==> src/rtl/multicycle_sequencer.sv <==
// multicycle_sequencer: splits each instruction into FETCH/DECODE/EXECUTE/MEMORY/WRITEBACK phases and gates datapath write strobes
// Ports: clock, reset_n (async, active-low); run, halt, ramconfig, regbankconfig, regsource (instruction decode);
//        imem_req/imem_ready and dmem_req/dmem_ready (memory handshakes); ir_load, dmem_we, regbank_we, pc_enable (strobes);
//        state, busy, fault (status); retired, cycles (counters)
module multicycle_sequencer #(
   parameter int MEM_TIMEOUT = 15,
   parameter int CNT_WIDTH   = 32
) (
   input  logic                 clock,
   input  logic                 reset_n,
   input  logic                 run,
   input  logic                 halt,
   input  logic                 ramconfig,
   input  logic                 regbankconfig,
   input  logic [1:0]           regsource,
   input  logic                 imem_ready,
   input  logic                 dmem_ready,
   output logic                 imem_req,
   output logic                 ir_load,
   output logic                 dmem_req,
   output logic                 dmem_we,
   output logic                 regbank_we,
   output logic                 pc_enable,
   output logic [2:0]           state,
   output logic                 busy,
   output logic                 fault,
   output logic [CNT_WIDTH-1:0] retired,
   output logic [CNT_WIDTH-1:0] cycles
);
   localparam int WW = $clog2(MEM_TIMEOUT + 1);
   typedef enum logic [2:0] {IDLE, FETCH, DECODE, EXECUTE, MEMORY, WRITEBACK, HALTED, FAULT} state_t;
   state_t               state_q, state_d;
   logic [WW-1:0]        wait_q, wait_d;
   logic [CNT_WIDTH-1:0] retired_q, retired_d, cycles_q, cycles_d;
   logic                 retire, timeout;
   always_comb begin
      state_d    = state_q;
      imem_req   = 1'b0;
      ir_load    = 1'b0;
      dmem_req   = 1'b0;
      dmem_we    = 1'b0;
      regbank_we = 1'b0;
      retire     = 1'b0;
      timeout    = wait_q == WW'(MEM_TIMEOUT - 1);
      case (state_q)
         IDLE:      state_d = run ? FETCH : IDLE;
         FETCH: begin
            imem_req = 1'b1;
            ir_load  = imem_ready;
            state_d  = imem_ready ? DECODE : timeout ? FAULT : FETCH;
         end
         DECODE:    state_d = halt ? HALTED : EXECUTE;
         EXECUTE: begin
            if (ramconfig || regsource == 2'b01) state_d = MEMORY;
            else if (regbankconfig) state_d = WRITEBACK;
            else retire = 1'b1;
         end
         MEMORY: begin
            dmem_req = 1'b1;
            dmem_we  = ramconfig;
            if (dmem_ready) begin
               if (regbankconfig) state_d = WRITEBACK;
               else retire = 1'b1;
            end else if (timeout) state_d = FAULT;
         end
         WRITEBACK: begin
            regbank_we = 1'b1;
            retire     = 1'b1;
         end
         default: ;
      endcase
      if (retire) state_d = run ? FETCH : IDLE;
      pc_enable = retire;
      // the wait counter only advances while parked in a handshake state; any entry clears it
      wait_d    = (state_d == state_q && (state_q == FETCH || state_q == MEMORY)) ? wait_q + WW'(1) : '0;
      busy      = state_q != IDLE && state_q != HALTED && state_q != FAULT;
      fault     = state_q == FAULT;
      retired_d = retired_q + CNT_WIDTH'(retire);
      cycles_d  = cycles_q + CNT_WIDTH'(busy);
   end
   always_ff @(posedge clock or negedge reset_n) begin
      if (!reset_n) begin
         state_q   <= IDLE;
         wait_q    <= '0;
         retired_q <= '0;
         cycles_q  <= '0;
      end else begin
         state_q   <= state_d;
         wait_q    <= wait_d;
         retired_q <= retired_d;
         cycles_q  <= cycles_d;
      end
   end
   assign state   = state_q;
   assign retired = retired_q;
   assign cycles  = cycles_q;
endmodule

==> config.mk <==
export PLATFORM = ihp-sg13g2
export DESIGN_NAME = multicycle_sequencer
export DESIGN_NICKNAME = d
export VERILOG_FILES = /design/src/rtl/multicycle_sequencer.sv
export SDC_FILE = /design/constraint.sdc
export NUM_CORES = 1
export LEC_CHECK = 0
export ABC_AREA = 1
export BUFFER_PORTS_ARGS = -buffer_cell sg13g2_buf_2
export CAP_MARGIN = 25
export CORE_MARGIN = 18
export CORE_UTILIZATION = 55
export CTS_BUF_LIST = sg13g2_buf_2
export DETAILED_ROUTE_END_ITERATION = 10
export PLACE_DENSITY = 0.84
export SETUP_SLACK_MARGIN = 0.3
export SYNTH_ARGS = -nofsm -noshare
export SYNTH_HDL_FRONTEND = slang
export SYNTH_SLANG_ARGS = --single-unit
export TNS_END_PERCENT = 20
==> constraint.sdc <==
create_clock -name clock -period 3.15 [get_ports clock]
set_input_delay 0.315 -clock clock [delete_from_list [all_inputs] [get_ports clock]]
set_output_delay 0.315 -clock clock [all_outputs]
set_load 0.01 [all_outputs]
### After elaboration in Yosys (flattened, before gate mapping)

Index checks and enable logic that the tools add are counted.

* register bits after elaboration: 71
* bits of input ports: 10
* output and inout port bits: 75
* word-level logic and storage cells: 45

* add/subtract/negate cells: 3
* equality and inequality tests: 11
* mux-type cells: 20
* reduce and logical (&&, ||, !) cells: 7

Operators with widths (count)
* $add 32x1->32: 2
* $mux 3: 8
* $pmux 3 s5: 1
* $eq 3x3->1 const B: 3
* $mux 1: 9
* $eq 3x2->1 const B: 2
* $ne 3x3->1 const B: 2
* $add 4x1->4 const B: 1
* $eq 4x4->1 const B: 1
* $mux 4: 1
* $eq 3x1->1 const B: 1
* $eq 3x3->1: 1
* $logic_and 1x1->1: 3
* $logic_not 3->1: 1
* $pmux 1 s3: 1
* $reduce_bool 3->1: 1
* $eq 2x1->1 const B: 1
* $logic_or 1x1->1: 2

### Depth between registers and ports, before layout

Gate-level depths: netlist of the first run.

* depth in word-level cells: 8
* gate-level depth with buffers: 18
* depth with buffers taken out: 18

### Least setup slack after synthesis of the first run

Ideal clock, no wire load.

* path kind: register to register
* start: register state_q[2] (netlist: state[2])
* end: register retired_q[29] (netlist: retired[29])
* setup time: 118 ps
* arrival time: 2504 ps
* slack: 528 ps
* cell stages (with the launch flop): 19
* period minus slack after synthesis: 2622 ps
* cell sequence: dfrbpq_1 -> nand2_1 -> nor2_1 -> a21oi_1 -> nand2_1 -> nand2_1 -> nor2b_1 -> nand2_2 -> nor3_2 -> nand4_1 -> nor4_2 -> nand3_1 -> nor3_2 -> nand4_1 -> nor3_2 -> nand2_1 -> nor2b_1 -> nand3_1 -> nand2_1

* word-level cells in the longest chain between the ends: 3
* elaborated cells on any way between the ends: 5
* classes of those cells: add/sub (1); eq/ne (3); mux (1)

Ends and longest elaborated chain
* start: declaration: RTL line 32 `state_t state_q, state_d;`
* start signal: assignment: RTL line 88 `state_q <= state_d;`
* $eq 3x3->1 or $eq 3x2->1 (tied branches): RTL line 45 `case (state_q)`
* $pmux 1 s3 *: RTL line 45
* via pc_enable: RTL line 23 `output logic pc_enable,`
* $add 32x1->32 *: RTL line 78 `retired_d = retired_q + CNT_WIDTH'(retire);`
* via retired_d[29]: RTL line 34 `logic [CNT_WIDTH-1:0] retired_q, retired_d, cycles_q, cycles_d;`
* end signal: assignment: RTL line 90 `retired_q <= retired_d;`
* end: declaration: RTL line 34

Mark *: on every way through the listed nets, which the timed path passes. The rest lies on a longest branch.

### Final worst setup path of the first run

* start: register state_q[0] (netlist: state[0])
* end: register cycles_q[30] (netlist: cycles[30])

* word-level cells in the longest chain between the ends: 4
* elaborated cells on any way between the ends: 6
* classes of those cells: add/sub (1); eq/ne (2); reduce/logical (3)

Ends and longest elaborated chain
* $ne 3x3->1 or $reduce_bool 3->1 (tied branches): RTL line 76 `busy = state_q != IDLE && state_q != HALTED && state_q != FAULT;`
* $logic_and 1x1->1: RTL line 76
* $logic_and 1x1->1 *: RTL line 76
* $add 32x1->32 *: RTL line 79 `cycles_d = cycles_q + CNT_WIDTH'(busy);`
* via cycles_d[30]: RTL line 34
* end signal: assignment: RTL line 91 `cycles_q <= cycles_d;`
* end: declaration: RTL line 34

Marks and branches as above.

==> flow_summary.yaml, run 1 <==
cells_and_area:
  diodes: 0
  fin_area_um2: 7030
  syn_to_final_growth_pct: 21.1
  fin_nets: 463
  final_layout_size_suffix_gt1_share_pct: 27.4
  stdcell_count: 460
route:
  viasPerCell: 5.65
  drt_pass1_iterations: 4
  drc: 0
  vias: 2597
  ant_nets: 0
  drt_iter0_markers: 164
  routedWlPerCell_um: 23.2
  wl_mm: 10.7
global_route:
  track_usage_pct: 7.72
  antenna_found_initial: 0
  grt_pass1_wl_mm: 16.9
  grt_pass1_vias: 2610
  grt_overflow: 0
  grt_max_degree: 17
die:
  tapCellCount: 0
  io_pins: 85
  core.rowCount: 26
  die_w_um: 139
  start_util_pct: 57.8
  die_area_um2: 19300
  die_y_um: 139
  core_um2: 10000
sta:
  period_needed_ns: 2.69
  finalHoldViolations: 0
  setup_viol: 0
  drv_fanout: 1
  tightest_slew_ns: 0.236
  worst_slack_ns: 0.462
  rsz0062_at_grt: "yes"
  period_share_pct: 85.3
  skew_ns: 0.00905
  setup_tns_ns: 0
  slew_viol_final: 0
  max_freq_mhz: 372
  slew_headroom_pct: 90.6
worst_setup_path:
  startpoint_type: "register"
  required_ns: 3.35
  critPathArrivalTime_ns: 2.88
  rr_startpoint: "state[0]"
  ff2ff_path_depth: 19
  path_class: "reg2reg"
  critical_path_peak_fanout: 5
  critPathCaptureType: "register"
  r2r_slack_ns: 0.46
  r2r_end: "cycles[30]"
clock_network:
  clock_latency_ns: 0.32
  clk_path_buf_depth: 2
  cts.htree.levels: 4
  cts_root_buf: "buf_2"
  numCtsBuffers: 17
  cts_tree: "built"
  worst_setup_hold_path_clk_slew_ns: 0.07
  numClockSinks: 71
status:
  violations: "fanout limit"
  status: "complete, but fails checks"
synth:
  synth_top_area_share_pct: 59.9
  synthDistinctLibCells: 22
  yosys_register_bits: 71
  netlist_area_um2: 5810
  synth.area.top_cells: "dfrbpq_1, xnor2_1, xor2_1"
  ys_seq_area_share_pct: 59.9
  yosysWarnings: 1
  synth_cells: 318
  syn-mean-instance-area_um2: 18.3
  synth_fp_nets: 328
  yosysTopAreaCell: "dfrbpq_1"
placement:
  placedCellCount: 413
  io_buffers: 84
  dpl_worst_slack_ns: 0.0345
  place_area_um2: 6650
  place_congestion: 0.495
  dp_hpwl_mm: 8.07
pwr:
  leakage_nw: 229
  ir_drop_mv: 3.04
  power-per-cell-area_nw_per_um2: 304
run:
  cap_violations: 0
hold_path:
  hp-class: "in2async"
## cell usage after synthesis, drive strengths merged
| cell type | count |
|---|---|
| o21ai | 7 |
| a22oi | 1 |
| a221oi | 1 |
| nor3 | 14 |
| nor2b | 16 |
| dfrbpq | 71 |
| xor2 | 22 |
| nor4 | 1 |
| a21oi | 12 |
| nand3 | 15 |
| nand4 | 13 |
| and3 | 1 |
| nand2b | 2 |
| nor2 | 29 |
| inv | 49 |
| nand2 | 38 |
| xnor2 | 26 |
## worst max-delay path, cell delays in order (launching register included)
cell      delay (ns)
dfrbpq_1        0.24
inv_4           0.05
nor2_2          0.11
inv_2           0.05
nand2_2         0.06
nand4_1         0.16
nor3_2          0.18
nand4_1         0.21
nor3_2          0.19
nand4_1         0.14
buf_2           0.11
nor3_2          0.16
nand4_1         0.16
buf_2           0.12
nor3_2          0.09
nand4_1         0.13
buf_4           0.11
nor3_2          0.13
nand3_1         0.11
nand2_1         0.05
## report_power, final
part | switching, mW | internal, mW
Combinational | 0.218 | 0.178
Clock | 0.198 | 0.113
Sequential | 0.0704 | 1.36
## sequential cells by signal (all words and copies together) (netlist names)
register and flops:
state 3, retired 32, wait_q 4, cycles 32
## how the worst max path moves through the flow
stage                       end  slack [ns]  cells past startpoint  startpoint
floorplan           retired[29]        0.53                     18    state[2]
global placement    retired[30]        0.28                     18   ramconfig
detailed placement  retired[30]        0.03                     18    state[1]
CTS                  cycles[30]        0.31                     17    state[0]
global route         cycles[30]        0.21                     19    state[0]
finish               cycles[30]        0.46                     19    state[0]
## final cells by class
class                      instances  area, um2
fill                             465       3010
multi-input combinational        198       2070
sequential                        71       3480
timing repair buffer             116       1010
clock buffer                      17        154
clock inverter                     9       49.0
inverter                          49        276
## layout by cell type (no fill, tap or decap), types with 3 or more instances in the layout
cell type / n
nand4_1: 13
nand2_2: 3
buf_1: 28
nand3_1: 15
xnor2_1: 26
a21oi_1: 12
nor2_1: 27
o21ai_1: 7
nor3_1: 6
nand2_1: 35
buf_2: 104
inv_1: 55
dfrbpq_1: 69
nor2b_1: 14
xor2_1: 22
nor3_2: 8
## metal layers
metal	global-route usage (%)	vias to the layer above	wire length (um)
Metal5	0	-	0
Metal4	0	0	259
Metal3	11.1	56	4260
Metal2	21.0	1194	6150
Metal1	-	1347	-
## logic make-up (layout without fill, tap and decap cells)
group,Yosys count,in the layout,synth area share (%)
flip-flops,71,71,59.9
buffers and inverters,49,191,4.75
XOR/XNOR,48,48,12.0
AND/OR/NAND/NOR,129,129,20.0
AO/OA/AOI/OAI,21,21,3.40
## per-stage QoR
stage          hold slack, ns  power (mW)  utilization (%)
2_1_floorplan           0.259        1.65                -
3_3_place_gp            0.277        1.82             66.2
3_5_place_dp            0.280        1.83             66.2
4_1_cts                 0.171        2.14             68.7
5_1_grt                 0.133        2.23             70.0
6_report                0.187        2.14             70.0
## what timing repair did
action	4_1_cts	5_1_grt
setup buffers	6	15
pin swaps	5	11
resized for setup	1	5
hold endpoints to repair	0	0
endpoints found under the setup margin	10	18
hold buffers	0	0
Power figures use the tool's default switching activity.
==> inputs of run 2 (changes only) <==
- BUFFER_PORTS_ARGS: -buffer_cell sg13g2_buf_2 -> -buffer_cell sg13g2_buf_1
- CORE_ASPECT_RATIO: not set -> 0.9
==> flow_summary.yaml, run 2 (synthesis gave the netlist of run 1 again) <==
sta:
  slew_headroom_pct: 90.7
  period_share_pct: 85.0
  tightest_slew_ns: 0.234
  rsz0062_at_grt: "no"
  period_needed_ns: 2.68
  setup_viol: 0
  drv_fanout: 1
  setup_tns_ns: 0
  skew_ns: 0.00763
  worst_slack_ns: 0.471
  slew_viol_final: 0
  timing.hold.ws_ns: 0.221
  finalHoldViolations: 0
  max_freq_mhz: 373
route:
  ant_nets: 0
  drc: 0
  viasPerCell: 5.39
  routedWlPerCell_um: 22.1
  vias: 2469
  wl_mm: 10.1
  drt_iter0_markers: 112
  drt_pass1_iterations: 4
cells_and_area:
  final_layout_size_suffix_gt1_share_pct: 8.95
  final_util_pct: 67.3
  num-fill-cells: 487
  final_common_cell: "buf_1"
  syn_to_final_growth_pct: 18.1
  layout_common_cells: "buf_1, dfrbpq_1, inv_1"
  fin_nets: 461
  diodes: 0
  fin_area_um2: 6860
  stdcell_count: 458
placement:
  place_congestion: 0.522
  dpl_worst_slack_ns: 0.188
  io_buffers: 84
  place_area_um2: 6520
  placedCellCount: 416
  dp_hpwl_mm: 7.91
global_route:
  antenna_found_initial: 0
  grt_max_degree: 17
  grt_pass1_vias: 2424
  grt_pass1_wl_mm: 15.4
  track_usage_pct: 7.10
  grt_overflow: 0
clock_network:
  cts_root_buf: "buf_2"
  cts.htree.levels: 4
  clock_latency_ns: 0.32
  cts_tree: "built"
  worst_setup_hold_path_clk_slew_ns: 0.06
  postCtsHoldBufs: 0
  numCtsBuffers: 17
  clk_path_buf_depth: 2
  numClockSinks: 71
pwr:
  total_power_mw: 2.09
  internal_power_mw: 1.62
  combPwrFrac_pct: 17.2
  p_sw_uw: 477
  leakage_nw: 244
  clkPwrFrac_pct: 14.7
  ir_drop_mv: 3.10
  p_sw_share_pct: 22.8
  power-per-cell-area_nw_per_um2: 305
  seq_power_share_pct: 68.1
die:
  core_um2: 10200
  io_pins: 85
  die_y_um: 134
  die_area_um2: 19300
  core.rowCount: 25
  start_util_pct: 56.9
  tapCellCount: 0
  die_w_um: 144
worst_setup_path:
  startpoint_type: "register"
  path_class: "reg2reg"
  critPathArrivalTime_ns: 2.88
  required_ns: 3.35
  critical_path_peak_fanout: 8
  critPathCaptureType: "register"
hold_path:
  hp-class: "in2reg"
status:
  violations: "fanout limit"
  status: "complete, but fails checks"
run:
  cap_violations: 0
==> run 2: layout make-up <==
class | count | area, um2 | area share (%)
Multi-Input combinational cell | 198 | 2060 | 30.1
Clock buffer | 17 | 154 | 2.25
Clock inverter | 9 | 49.0 | 0.714
Sequential cell | 71 | 3480 | 50.7
Inverter | 49 | 276 | 4.02
Timing Repair Buffer | 114 | 840 | 12.2
==> run 2: path summary, 6_finish.rpt <==
check | from | endpoint | slack [ns] | cells past startpoint
worst max register to register | state[1] | retired[30] | 0.47 | 19
worst max-delay path | state[1] | retired[30] | 0.47 | 19
worst min register to register | cycles[3] | cycles[3] | 0.30 | 1
worst min-delay path | run | state[0] | 0.22 | 3
max in group asynchronous | reset_n | wait_q[3] | 2.16 | 4
min in group asynchronous | reset_n | cycles[15] | 0.34 | 1
==> run 2: repair_timing <==
item                       4_1_cts  5_1_grt
pin swaps                        3        8
gates resized for setup          0        5
setup endpoints to repair        9       17
setup buffers                    5       11
==> run 2: metal layers <==
metal | wire, um | vias up | share of wire, % | track usage [%]
Metal3 | 4250 | 44 | 42 | 10.9
Metal4 | 196 | 0 | 1.9 | 0
Metal2 | 5670 | 1083 | 56 | 18.6
Metal5 | 0 | - | 0 | 0
Metal1 | - | 1342 | - | -
==> run 2: worst max-delay path: stages, from the launching register on <==
cell	delay (ns)
dfrbpq_2	0.25
inv_2	0.09
nor2_1	0.10
nand4_1	0.10
nand2_1	0.12
nand2_1	0.12
nor2b_2	0.09
nand2_2	0.09
nor3_2	0.16
nand4_1	0.19
nor4_2	0.20
nand3_1	0.17
nor3_2	0.15
nand4_1	0.14
buf_2	0.11
nor3_2	0.09
nand2_1	0.12
nor2b_2	0.12
nand3_1	0.09
nand2_1	0.05
==> run 2: power groups by stage <==
stage          combinational (mW)  clock, mW  sequential, mW
2_1_floorplan               0.199          0            1.45
3_3_place_gp                0.349          0            1.44
3_5_place_dp                0.363          0            1.45
4_1_cts                     0.361      0.315            1.43
5_1_grt                     0.396      0.352            1.44
6_report                    0.360      0.308            1.43
